==> src/rtl/rf_param.sv <==
// Parametrised register file: one write port, two registered read ports, bulk-clear engine.
// Latency: reads return one clk after the enable; clear takes DEPTH cycles plus one done cycle.
// Backpressure: none; writes during a clear are dropped and busy tells the writer to wait.
module rf_param #(
  parameter int DW       = 10,
  parameter int DEPTH    = 4,
  parameter int ZERO_REG = 0,
  localparam int AW      = $clog2(DEPTH)
) (
  input  logic          clk,
  input  logic          rst_n,
  input  logic          we,
  input  logic [AW-1:0] wa,
  input  logic [DW-1:0] wd,
  input  logic          rae,
  input  logic [AW-1:0] raa,
  input  logic          rbe,
  input  logic [AW-1:0] rba,
  input  logic          clr_req,
  output logic [DW-1:0] aout,
  output logic [DW-1:0] bout,
  output logic          busy,
  output logic          clr_done
);

  typedef enum logic [1:0] {IDLE, CLEAR, DONE} state_t;

  // One extra bit so non-power-of-2 depths can be range-checked.
  localparam logic [AW:0]   DEPTH_W = DEPTH[AW:0];
  localparam logic [AW-1:0] LAST    = AW'(DEPTH - 1);

  state_t        state;
  logic [AW-1:0] idx;
  logic [DW-1:0] mem [DEPTH];

  logic          wa_ok;
  logic          wr_acc;
  logic [DW-1:0] a_val;
  logic [DW-1:0] b_val;

  // Value a read port would see this cycle, including same-cycle write bypass.
  function automatic logic [DW-1:0] rd_val(input logic [AW-1:0] x);
    logic [DW-1:0] v;
    v = '0;
    if ({1'b0, x} >= DEPTH_W) begin
      v = '0;
    end else if ((ZERO_REG != 0) && (x == '0)) begin
      v = '0;
    end else if (wr_acc && (wa == x)) begin
      v = wd;
    end else begin
      v = mem[x];
    end
    return v;
  endfunction

  // Decide whether the external write lands and what each read port will capture.
  always_comb begin
    wa_ok  = ({1'b0, wa} < DEPTH_W) && !((ZERO_REG != 0) && (wa == '0));
    wr_acc = we && !busy && wa_ok;
    a_val  = rd_val(raa);
    b_val  = rd_val(rba);
  end

  // Storage: the clear engine owns the array while it runs, otherwise accepted writes land.
  always_ff @(posedge clk or negedge rst_n) begin
    if (!rst_n) begin
      for (int i = 0; i < DEPTH; i++) begin
        mem[i] <= '0;
      end
    end else if (state == CLEAR) begin
      mem[idx] <= '0;
    end else if (wr_acc) begin
      mem[wa] <= wd;
    end
  end

  // Registered read ports; a disabled port holds its last value.
  always_ff @(posedge clk or negedge rst_n) begin
    if (!rst_n) begin
      aout <= '0;
      bout <= '0;
    end else begin
      if (rae) aout <= a_val;
      if (rbe) bout <= b_val;
    end
  end

  // Clear sequencer: walks idx 0..DEPTH-1, then a single done cycle before taking new requests.
  always_ff @(posedge clk or negedge rst_n) begin
    if (!rst_n) begin
      state    <= IDLE;
      idx      <= '0;
      busy     <= 1'b0;
      clr_done <= 1'b0;
    end else begin
      case (state)
        IDLE: begin
          clr_done <= 1'b0;
          if (clr_req) begin
            state <= CLEAR;
            idx   <= '0;
            busy  <= 1'b1;
          end
        end
        CLEAR: begin
          if (idx == LAST) begin
            state    <= DONE;
            idx      <= '0;
            busy     <= 1'b0;
            clr_done <= 1'b1;
          end else begin
            idx <= idx + AW'(1);
          end
        end
        DONE: begin
          state    <= IDLE;
          clr_done <= 1'b0;
        end
        default: begin
          state    <= IDLE;
          idx      <= '0;
          busy     <= 1'b0;
          clr_done <= 1'b0;
        end
      endcase
    end
  end

endmodule

==> config.mk <==
export PLATFORM = asap7
export DESIGN_NAME = rf_param
export DESIGN_NICKNAME = d
export VERILOG_FILES = /design/src/rtl/rf_param.sv
export SDC_FILE = /design/constraint.sdc
export NUM_CORES = 1
export LEC_CHECK = 0
export BUFFER_PORTS_ARGS = -buffer_cell BUFx2_ASAP7_75t_R
export CORE_ASPECT_RATIO = 1.75
export CORE_MARGIN = 2
export CORE_UTILIZATION = 50
export CORNER = TC
export CTS_CLUSTER_DIAMETER = 20
export DETAILED_ROUTE_END_ITERATION = 6
export PLACE_DENSITY = 0.71
export SETUP_SLACK_MARGIN = 20.0
export SYNTH_ARGS = -nofsm -noshare
export SYNTH_HDL_FRONTEND = slang
export SYNTH_SLANG_ARGS = --single-unit
export TNS_END_PERCENT = 1
==> constraint.sdc <==
# times in ps, capacitances in fF
create_clock -name clk -period 290 [get_ports clk]
set_input_delay 87 -clock clk [delete_from_list [all_inputs] [get_ports clk]]
set_output_delay 87 -clock clk [all_outputs]
set_load 1 [all_outputs]
After elaboration in Yosys (flattened, before gate mapping)
Cells that the tools add are included.

Bitwise logic cells: 7. Order comparisons: 6. Equal/unequal tests: 7. Reduce and logical (&&, ||, !) cells: 11. Multiplexer cells: 26. $add $sub $neg: 1.

Operators with widths (count): two-way mux 10 bit (8); two-way mux 40 bit (2); AND 40 bit (1); binary-select mux 10 bit (select 2 bit) (2); bitwise mux 40 bit (1); demux 10 bit (select 2 bit) (2); NOT 40 bit (1); >= comparator 3 bit, second input constant (4); NOT 2 -> 3 bit (4); two-way mux 2 bit (4); < comparator 3 x 1 -> 1 bit, second input constant (2); one-hot mux 2 bit (3 select lines) (1); logical AND 1 bit (5); equality test 2 bit (2); equality test 2 bit, second input constant (2); two-way mux 1 bit (4); one-hot mux 2 bit (2 select lines) (1); AND reduction 2 bit (2); one-hot mux 1 bit (3 select lines) (1); AND reduction 3 bit (1); adder 2 x 1 -> 2 bit, second input constant (1); equality test 2 x 1 -> 1 bit, second input constant (1); logical NOT 2 bit (1); inequality test 2 x 1 -> 1 bit, second input constant (1); other kinds (4) (4).

Output and inout bits: 22. Flip-flop bits (word level): 66.

Logic depth before layout (Yosys ltp)
Gate-level depths: netlist of run 1.

Depth after elaboration: 8. Gate-level depth with buffers: 6. Mapped depth without buffers: 4.

Least setup slack after synthesis of run 1
No wires, ideal clock.

Path type: in2reg. Start: input raa[1]. End: register aout[0]. Path slack: 49.4 ps. Path buffers: 1. Cell stages on the path: 5. Data arrival time: 232.1 ps. Setup time: 8.5 ps. Path through: XOR2x2 OR3x1 BUFx3 OR3x1 OA211x2.

Longest elaborated chain between the ends: 5.

Ends and longest elaborated chain: start: declaration (RTL line 16) `input logic [AW-1:0] raa,`; NOT 2 -> 3 bit (not written as such) (RTL line 52) `v = mem[x];`; binary-select mux 10 bit (select 2 bit) (RTL line 52); two-way mux 10 bit (not written as such) (2 in a row) (RTL line 52); two-way mux 10 bit (*) (RTL line 49) `end else if (wr_acc && (wa == x)) begin`; end signal: assignment (RTL line 84) `if (rae) aout <= a_val;`; end: declaration (RTL line 20) `output logic [DW-1:0] aout,`.

Mark *: on every way between the ends. The rest lies on a longest branch, timed or not. The select of a mux whose other input is x is not followed. A chain may end at the register's enable or synchronous reset.

Worst setup path in the final report of run 1
Start: register busy. End: output busy.

RTL lines: start: declaration (RTL line 22) `output logic busy,`; start signal: assignment (RTL line 94) `busy <= 1'b0;`; start signal: assignment (RTL line 103) `busy <= 1'b1;`; start signal: assignment (RTL line 110) `busy <= 1'b0;`.

No word-level cell between the ends.

==> results, run 1 <==
- The worst pin sits at a relative slew slack of 61.0%.
- Across the whole layout, storage elements account for 25.0 sq um.
- The static leakage is 45.6 nW.
- The share of post-route cells with drive strength above 1 is 28.0%.
- After floorplanning, the core was sized to cover 111 sq um.
- Data on the critical path arrives at its endpoint at 182 ps.
- The cell area after placement is 66.0 sq um.
- The number of buffers created by CTS is 9.
- The number of synthesized register bits is 66.
- The number of distinct library cells after synthesis is 25.
- The effective utilization at floorplan is between 50% and 60%.
- The overall global routing resource usage is around 7.6%.
- For this design the ratio of total power to cell area is 14,200 nW/um^2.
- The count of buffers added on input and output ports is 43.
- After detailed routing, the number of remaining DRC violations is 0.
- In the final timing run, aggregate negative setup slack is 0 ps.
- The repair_antennas step left the layout with diodes totalling 0.
- In this run the worst path has a maximum fanout of 3.
- The number of endpoints with negative hold slack in the final report is 0.
- The total number of placement rows is 51.
- The final max-slew violation count is 0.
- Routability-driven placement finished with a final weighted congestion of 0.755.
- The maximum number of pins on one net before global-route repair is 27.
- In this run the worst hold path is classified as input port to async pin.
- The largest voltage drop on the vdd net is 4.54 mV.
- The number of non-filler instances in the completed layout is 648.
- The critical setup path kind is register to primary output.
- The via count of the first global-routing pass came to around 4,100.
- The count of final setup violators is 0.
- For this run, the top clock speed supported by timing is between 3 and 4 GHz.
- The count of nets after finishing is approximately 560.
- The final critical-path share of the clock period is roughly 93%.
- The H-tree level count is 3.
- The area added between synthesis and finish is 18.2%.
- The number of search-and-repair iterations in the first detailed-routing pass is 4.
- The number of max-cap violations is 0.
- During I/O placement, the number of pins put on the boundary was 44.
- The library cells used most frequently in the layout, excluding fill and tap cells, are DFFASRHQNx1_ASAP7_75t_R (66), TIEHIx1_ASAP7_75t_R (66), INVx1_ASAP7_75t_R (60), OA211x2_ASAP7_75t_R (60).
- The final global-route overflow total is 0.
- The die is 12.1 um wide.
- The CTS tree is built.
- The clock transition at the registers of the reported paths is 22 ps.
- The first global-routing pass estimated between 2000 and 2500 um of wire.
- The final routed wire length divided by cell count is around 2.1 um.
- The mapped netlist covers approximately 57 sq um.
- The clock passes through at most 2 buffers.
- Summing all non-filler instances in the final layout gives an area of 67.9 sq um.
- The largest clock skew in the final design is 4.05 ps.
- The worst setup path is launched from a register.
- CTS saw 66 sinks.
- The mean cell area of the mapped netlist is 0.132 sq um.
- The count of nets left with antenna violations once routing finished came out at 0.
- The detailed-route vias per instance is 6.88.
- STA classifies the critical path endpoint as a primary output.
- The sum of internal, switching and leakage power is 964 uW.
- For this run, the number of Yosys warnings is 1.
- The layout has between 600 and 700 filler cells.
- Including well taps, the total number of placed cells is 632.
- The die outline height is 18.2 um.
- For the worst-skew pair, the clock arrives at the later sink with an insertion delay of around 63 ps.
- The final period demand of the worst path is roughly 270 ps.
- At the pin with the least slew margin, the transition time is 125 ps.
- Summing over every cut layer, the via total after detailed routing is between 4,000 and 5,000.
- The cell sitting at the root of the clock tree is a BUFx4_ASAP7_75t_R.
- Summing all multi-input logic gate instances after layout gives between 20 and 30 sq um.
- The overall die area is 220 sq um.
- The number of cells produced by synthesis is 434.
- Setup repair after global routing could not meet its margin everywhere.
- The flow ran to the end, and the final reports show no timing, DRC or antenna violations.
- After synthesis, flip-flops and latches occupy a little over two fifths of the total area.
- Data on the critical path is required at its endpoint by roughly 200 ps.
- After detailed routing, the total wire length is about 1400 um.
- The post-DP HPWL is 1090 um.
- The count of routing violations after the opening detailed-route iteration is approximately 120.
state kept, by name, summed over array words and instances, names as in the netlist:
signal,count
aout,10
bout,10
busy,1
clr_done,1
idx,2
mem,40
state,2
cell families (layout without fill, tap and decap cells):
kind of cell              count (synthesis)  count (layout)  share of synthesized area (%)
and+or+nand+nor                         159             159                           25.2
AOI/OAI and AO/OA                       111             111                           21.0
buffers and inverters                    92             139                           8.76
DFF                                      66              66                           43.6
xor gates and xnor gates                  5               5                           1.40
other                                     1              66                         0.0762
synthesized netlist by cell type (all sizes together):
| master | count | share of area [%] |
|---|---|---|
| AO21 | 34 | 5.2 |
| XNOR2 | 1 | 0.28 |
| AO32 | 10 | 2.0 |
| XOR2 | 4 | 1.1 |
| NOR2 | 30 | 4.6 |
| AND2 | 3 | 0.46 |
| NOR3 | 2 | 0.56 |
| BUF | 31 | 4.1 |
| OR3 | 22 | 3.4 |
| OA211 | 60 | 12 |
| TIEHI | 1 | 0.076 |
| OR2 | 1 | 0.15 |
| AND4 | 4 | 0.71 |
| OA21 | 2 | 0.36 |
| NAND2 | 46 | 7.1 |
| INV | 61 | 4.7 |
| OAI22 | 2 | 0.51 |
| AOI21 | 2 | 0.41 |
| DFFASRHQN | 66 | 44 |
| OR4 | 20 | 3.6 |
| AND3 | 31 | 4.7 |
| AOI211 | 1 | 0.30 |
per-layer routing:
layer	global-route usage (%)	vias up	wire (um)
M6	0.0278	6	1
M7	1.04	-	22
M5	2.97	6	64
M2	14.5	2414	423
M3	16.8	321	714
M1	-	1658	-
M4	2.05	55	137
worst paths after layout:
| path | depth (start not counted) | startpoint | slack [ps] | endpoint |
|---|---|---|---|---|
| setup / recovery | 2 | busy | 21 | busy |
| hold / removal | 1 | rst_n | 33 | aout[8] |
| setup reg to reg | 6 | state[0] | 42 | mem[35] |
| hold reg to reg | 1 | state[0] | 69 | idx[0] |
| max in group asynchronous | 2 | rst_n | 178 | mem[13] |
| min in group clk | 3 | clr_req | 55 | idx[0] |
per-stage QoR:
stage	hold slack, ps	util (%)	setup slack [ps]
global placement	68.9	59.6	10.9
floorplan	64.7	-	49.4
detailed placement	68.9	59.6	8.83
CTS	33.4	61.0	21.6
global route	31.3	61.3	14.2
finish	32.6	61.3	21.4
repair_timing:
item | CTS | global route
setup endpoints to repair | 0 | 21
setup buffers | 0 | 1
gates resized for setup | 0 | 2
hold buffers | 0 | 0
cell type report:
type / count / area share [%]
Clock inverter: 4 / 0.473
Sequential cell: 66 / 36.9
Clock buffer: 11 / 1.87
Timing Repair Buffer: 63 / 7.80
Tap cell: 102 / 4.38
Multi-Input combinational cell: 275 / 40.4
Inverter: 61 / 3.95
Tie cell: 66 / 4.25
report_power, final:
part,internal (mW),switching [mW]
clock network,0.0845,0.0992
logic,0.184,0.204
registers,0.319,0.0730
total,0.588,0.376
critical path, cell delays in order (launching register included):
cell and delay [ps]:
DFFASRHQNx1_ASAP7_75t_R 75, INVx1_ASAP7_75t_R 20, BUFx2_ASAP7_75t_R 23
Power figures use the tool's default switching activity.
==> inputs of run 2 (changes only) <==
PLACE_DENSITY = 0.81   (was 0.71)
==> run 2 against run 1 <==
Effect of this change: combinational power is essentially flat; sequential share of layout area is 0.20 points lower; clock power rose by 17%; count of clock-buffer cells in the layout is 3 higher; sequential power is essentially flat; non-clock buffer count unchanged; total power up 3.3%; critical endpoint unchanged; largest cell class unchanged.
==> results, run 2 (synthesis gave the netlist of run 1 again) <==
- Status: finished clean (unchanged).
- The H-tree level count came to 3 (unchanged).
- The post-DP HPWL is 1090 um (about the same).
- The first-pass GRT wire length came to 2070 um (was 2130 um).
- The via count of the first global-routing pass is 4,073 (was 4,066).
- The power per cell area is 14,600 nW/um^2 (was 14,200 nW/um^2).
- The maximum fanout count along the critical path is 3 (unchanged).
- The static leakage came to 46.1 nW (was 45.6 nW).
- The I/O pin total is 44 (unchanged).
- The global placement routability congestion came to 0.622 (was 0.755).
- The effective utilization at floorplan came to 51.8% (unchanged).
- The final period demand of the worst path is 267 ps (was 269 ps).
- The worst flop-to-flop path startpoint is busy (was state[0]).
- Unrepaired setup endpoints after global routing: true (unchanged).
- The overall die area is 220 sq um (unchanged).
- The number of sinks driven by the clock tree is 66 (unchanged).
- The depth of the worst register-to-register path is 4 (was 6).
- The type of the worst min-delay path is input port to async pin (unchanged).
- The final routed wire length divided by cell count came to 2.09 um (was 2.10 um).
- The number of endpoints with negative hold slack in the final report is 0 (unchanged).
- The critical setup path kind is register to primary output (unchanged).
- The slew at the pin closest to its max-slew limit is 134 ps (was 125 ps).
- The maximum number of buffers from clock root to sink was 2 (unchanged).
- The worst max-slew margin expressed relative to the limit is 58.2% (was 61.0%).
- The switching power total is 375 uW (was 376 uW).
- The detailed-route wire length is 1360 um (about the same).
- The cell family with the largest share of critical-path delay was flip-flops (unchanged).
- The register ranked first by flip-flop count is mem (unchanged).
- The share of post-route cells with drive strength above 1 is 28.2% (was 28.0%).
- The CTS tree is built (unchanged).
- The largest voltage drop on the vdd net came to 3.47 mV (was 4.54 mV).
- The number of flip-flops under the largest register name is 40 (unchanged).
- The cell with the largest stage delay on the worst path was DFFASRHQNx1_ASAP7_75t_R (unchanged).
- The total core area is 111 sq um (unchanged).
- The internal power summed over all cells came to 620 uW (was 588 uW).
- The launch point of the critical path is busy (unchanged).
- The count of nets after finishing is 564 (unchanged).
- Largest registers: mem: 40 flops, aout: 10 flops, bout: 10 flops (unchanged).
- The maximum number of pins on one net before global-route repair was 26 (was 27).
- The clock tree root driver cell is BUFx4_ASAP7_75t_R (unchanged).
- The count of buffer and inverter cells on the critical path was 2 (unchanged).
- The number of input and output port buffers inserted came to 43 (unchanged).
- The share of total power consumed by net switching was 37.7% (was 39.0%).
- The final global-route overflow total came to 0 (unchanged).
- The data required time at the worst endpoint is 203 ps (about the same).
- The register-to-register setup slack is 37 ps (was 42 ps).
- The count of placed standard cells including taps is 632 (unchanged).
- The minimum setup slack after placement is 5.61 ps (was 8.83 ps).
- The portion of total power attributed to combinational logic is 38.9% (was 40.2%).
- The later-pin clock latency in the skew report is 63 ps (about the same).
- The worst path setup slack after routing is 23.1 ps (was 21.4 ps).
- The total number of placement rows came to 51 (unchanged).
- The number of non-filler instances in the completed layout is 649 (was 648).
- The final critical-path share of the clock period was 92.0% (was 92.6%).
- The largest clock skew in the final design is 4.27 ps (was 4.05 ps).
- The proportion of power drawn by the clock network is 21.7% (was 19.1%).
- The count of routing violations after the opening detailed-route iteration came to 171 (was 119).
- The number of diodes is 0 (unchanged).
- The final-layout setup total negative slack is 0 ps (unchanged).
- The number of search-and-repair iterations in the first detailed-routing pass came to 4 (unchanged).
- The area added between synthesis and finish was 18.9% (was 18.2%).
- The startpoint kind of the worst setup timing path is a register (unchanged).
- Worst-path cell chain: INVx1, BUFx2 (unchanged).
- The remaining antenna violation count after routing is 0 (unchanged).
- The cell area after placement was 66.0 sq um (unchanged).
- The count of unresolved DRC violations after routing came to 0 (unchanged).
- The final max-slew violation count is 0 (unchanged).
- Top library cells by usage in the layout, fill and taps aside: DFFASRHQNx1_ASAP7_75t_R (66), TIEHIx1_ASAP7_75t_R (66), INVx1_ASAP7_75t_R (60), OA211x2_ASAP7_75t_R (60), BUFx2_ASAP7_75t_R (44) (was DFFASRHQNx1_ASAP7_75t_R (66), TIEHIx1_ASAP7_75t_R (66), INVx1_ASAP7_75t_R (60), OA211x2_ASAP7_75t_R (60)).
- The relative contribution of sequential cells to total power is 39.5% (was 40.7%).
- The arrival time at the worst endpoint is 180 ps (was 182 ps).
- The hold buffer count at CTS was 0 (unchanged).
- The number of max-cap violations is 0 (unchanged).
- The endpoint of the worst-slack reg-to-reg timing path is bout[6] (was mem[35]).
- The die width is 12.1 um (unchanged).
- The detailed-route vias per instance is 6.82 (was 6.88).
- The design area came to 68.2 sq um (was 67.9 sq um).
- The count of final setup violators is 0 (unchanged).
- The clock transition at the registers of the reported paths is 22 ps (about the same).
- The category of the worst setup path capture point is a primary output (unchanged).
- The biggest cell delay along the critical path is 75 ps (about the same).
- The highest clock rate was 3.75 GHz (was 3.72 GHz).
- The number of buffers created by CTS is 9 (unchanged).
- The total via count in the routed design is 4,427 (was 4,460).
- The overall global routing resource usage is 7.43% (was 7.64%).
- The die outline height is 18.2 um (unchanged).
## run 2: changes by cell type in the layout (fill, tap and decap cells not counted), sizes merged
cell,previous run,this run
INV,65,63
BUF,74,77
## run 2: worst max path at each step
stage,slack [ps],cells after the start,end
finish,23,2,busy
global route,14,2,busy
CTS,21,2,busy
detailed placement,6,5,bout[6]
global placement,7,5,bout[6]
floorplan,49,5,aout[0]
## run 2: through the flow
| step | hold WS, ps | power, mW | utilization (%) |
|---|---|---|---|
| 2_1_floorplan | 64.7 | 0.698 | - |
| 3_3_place_gp | 67.7 | 0.775 | 59.6 |
| 3_5_place_dp | 68.3 | 0.781 | 59.6 |
| 4_1_cts | 38.4 | 0.993 | 61.4 |
| 5_1_grt | 38.1 | 1.03 | 61.6 |
| 6_report | 38.3 | 0.995 | 61.6 |
## run 2: final cells by class
type	count	area [sq um]
tie	66	2.89
multi-input combinational	275	27.4
timing repair buffer	63	5.29
clock buffer	14	1.78
clock inverter	2	0.175
inverter	61	2.68
sequential	66	25.0
fill	606	42.6
tap	102	2.97
## run 2: power by group through the flow
stage,sequential [mW],clock [mW],combinational [mW]
6_report,0.393,0.216,0.387
5_1_grt,0.398,0.225,0.407
4_1_cts,0.393,0.216,0.384
3_5_place_dp,0.399,0,0.382
3_3_place_gp,0.397,0,0.378
2_1_floorplan,0.384,0,0.314
## run 2: timing repair
action / 4_1_cts / 5_1_grt
endpoints found under the setup margin: 0 / 21
setup buffers: 0 / 1
resized for setup: 0 / 2
## run 2: layer usage
layer,GRT usage [%],part of all wire [%],wire length (um)
M2,13.4,29,397
M3,16.6,53,723
M4,1.98,10,138
M5,4.17,7.1,97
M6,0,0,0
M7,0,0,0
==> inputs of run 3 (changes only) <==
CORE_MARGIN = unset   (was 2)
==> run 3 against run 2 <==
Effect of this change: first-iteration DRC count fell by 30%; sequential share of layout area rose by 0.33 points; hold slack improved by 6.7 ps; wire length fell by 2.9%; flip-flop and latch count did not move; critical endpoint is now mem[33].
==> results, run 3 (synthesis gave the netlist of run 1 again) <==
- The number of buffers created by CTS came to 9 (unchanged).
- The maximum fanout count along the critical path is 10 (was 3).
- The total via count in the routed design is 4,479 (was 4,427).
- The effective utilization at floorplan came to 50.8% (was 51.8%).
- The share of post-route cells with drive strength above 1 came to 27.4% (was 28.2%).
- The M4 global-route usage is 2.68% (was 1.98%).
- The hold buffer count at CTS is 0 (unchanged).
- The register ranked first by flip-flop count is mem (unchanged).
- The M2 track demand over resource is 19.2% (was 13.4%).
- The final-layout setup total negative slack is 0 ps (unchanged).
- The final routed wire length divided by cell count was 2.03 um (was 2.09 um).
- The area added between synthesis and finish is 17.8% (was 18.9%).
- The number of sinks driven by the clock tree is 66 (unchanged).
- The final max-slew violation count came to 0 (unchanged).
- The clock tree root driver cell is BUFx4_ASAP7_75t_R (unchanged).
- The overall global routing resource usage came to 10.0% (was 7.43%).
- The total core area is 113 sq um (was 111 sq um).
- Largest registers: mem: 40 flops, aout: 10 flops, bout: 10 flops (unchanged).
- The remaining antenna violation count after routing is 0 (unchanged).
- The first-pass GRT wire length was 2020 um (was 2070 um).
- The via count of the first global-routing pass is 4,075 (was 4,073).
- The highest clock rate is 3.91 GHz (was 3.75 GHz).
- The detailed-route vias per instance is 6.91 (was 6.82).
- The post-DP HPWL is 1010 um (was 1090 um).
- The data required time at the worst endpoint came to 334 ps (was 203 ps).
- The startpoint kind of the worst setup timing path is a register (unchanged).
- Top library cells by usage in the layout, fill and taps aside: DFFASRHQNx1_ASAP7_75t_R (66), TIEHIx1_ASAP7_75t_R (66), INVx1_ASAP7_75t_R (60), OA211x2_ASAP7_75t_R (60), BUFx2_ASAP7_75t_R (46) (was DFFASRHQNx1_ASAP7_75t_R (66), TIEHIx1_ASAP7_75t_R (66), INVx1_ASAP7_75t_R (60), OA211x2_ASAP7_75t_R (60), BUFx2_ASAP7_75t_R (44)).
- Status: finished clean (unchanged).
- The number of flip-flops under the largest register name is 40 (unchanged).
- The number of search-and-repair iterations in the first detailed-routing pass is 4 (unchanged).
- The total number of placement rows is 52 (was 51).
- The sum of internal, switching and leakage power is 967 uW (was 995 uW).
- The detailed-route wire length was 1320 um (was 1360 um).
- The routing layer with the top usage in global route is M3 (unchanged).
- The number of diodes is 0 (unchanged).
- The number of input and output port buffers inserted is 43 (unchanged).
- The type of the worst min-delay path is input port to async pin (unchanged).
- The CTS tree is built (unchanged).
- The number of endpoints with negative hold slack in the final report is 0 (unchanged).
- The count of placed standard cells including taps is 632 (unchanged).
- The count of final setup violators is 0 (unchanged).
- The maximum number of pins on one net before global-route repair is 67 (was 26).
- The largest voltage drop on the vdd net is 3.20 mV (was 3.47 mV).
- The final global-route overflow total came to 0 (unchanged).
- The count of nets after finishing is 562 (was 564).
- The later-pin clock latency in the skew report is 64 ps (was 63 ps).
- The number of max-cap violations is 0 (unchanged).
- The H-tree level count is 3 (unchanged).
- The overall die area was 163 sq um (was 220 sq um).
- The static leakage is 45.0 nW (was 46.1 nW).
- The arrival time at the worst endpoint is 300 ps (was 180 ps).
- The largest clock skew in the final design is 4.84 ps (was 4.27 ps).
- The maximum number of buffers from clock root to sink came to 2 (unchanged).
- The global routing usage on M3 was 20.3% (was 16.6%).
- The die outline height is 16.2 um (was 18.2 um).
- The slew at the pin closest to its max-slew limit is 126 ps (was 134 ps).
- The power per cell area is 14,300 nW/um^2 (was 14,600 nW/um^2).
- The final critical-path share of the clock period was 88.2% (was 92.0%).
- The count of routing violations after the opening detailed-route iteration came to 120 (was 171).
- The critical setup path kind is register to register (was register to primary output).
- The category of the worst setup path capture point is a register (was primary output).
- The final period demand of the worst path is 256 ps (was 267 ps).
- The clock transition at the registers of the reported paths is 22 ps (about the same).
- The global placement routability congestion is 0.740 (was 0.622).
- The I/O pin total is 44 (unchanged).
- The number of non-filler instances in the completed layout is 648 (was 649).
- The die width is 10.1 um (was 12.1 um).
- Unrepaired setup endpoints after global routing: false (was true).
- The number of cells upsized or downsized after cts was 0 (unchanged).
- The worst max-slew margin expressed relative to the limit is 60.7% (was 58.2%).
- The count of unresolved DRC violations after routing is 0 (unchanged).
-- run 3: metal layers --
metal  vias up  wire [um]
M7           -         22
M6           6          1
M5           6        105
M4          77        152
M3         382        671
M2        2354        364
M1        1654          -
-- run 3: worst paths after layout --
kind / to / slack, ps / startpoint / cells past startpoint
max in group asynchronous: mem[34] / 206 / rst_n / 2
worst max-delay path: mem[33] / 34 / state[0] / 4
worst min-delay path: mem[27] / 45 / rst_n / 2
min in group clk: idx[1] / 56 / clr_req / 3
worst max register to register: mem[33] / 34 / state[0] / 4
worst min register to register: idx[0] / 64 / state[0] / 1
-- run 3: power breakdown --
part	switching, mW	internal [mW]	leakage [nW]
combinational	0.203	0.184	32.6
clock	0.0922	0.0960	2.00
sequential	0.0717	0.319	10.4
-- run 3: final cells by class --
class | instances | area, sq um
fillers | 611 | 45.3
multi-input cells | 275 | 27.3
flip-flops and latches | 66 | 25.0
repair buffers | 61 | 5.06
well taps | 104 | 3.03
tie cells | 66 | 2.89
inverters | 61 | 2.68
clock buffers | 14 | 1.55
clock inverters | 1 | 0.0875
-- run 3: stage by stage --
stage                     worst slack [ps]  instance area (sq um)  utilization, %  hold slack (ps)
after global routing                  23.3                   67.6            59.9             46.1
after floorplan                       49.4                   60.2               -             64.7
after CTS                             22.5                   67.5            59.8             48.2
after global placement                13.2                   65.9            58.3             67.9
after detailed placement              11.8                   65.9            58.3             68.7
final                                 34.1                   67.6            59.9             45.0
-- run 3: timing repair --
action	CTS	global route
endpoints found under the setup margin	0	1
setup buffers	0	1
endpoints found under the hold margin	0	0
-- run 3: critical path: stages (launching register included) --
cell                     delay [ps]
DFFASRHQNx1_ASAP7_75t_R          76
INVx2_ASAP7_75t_R                32
AOI211x1_ASAP7_75t_R             45
NAND2x1_ASAP7_75t_R              55
AO21x1_ASAP7_75t_R               27
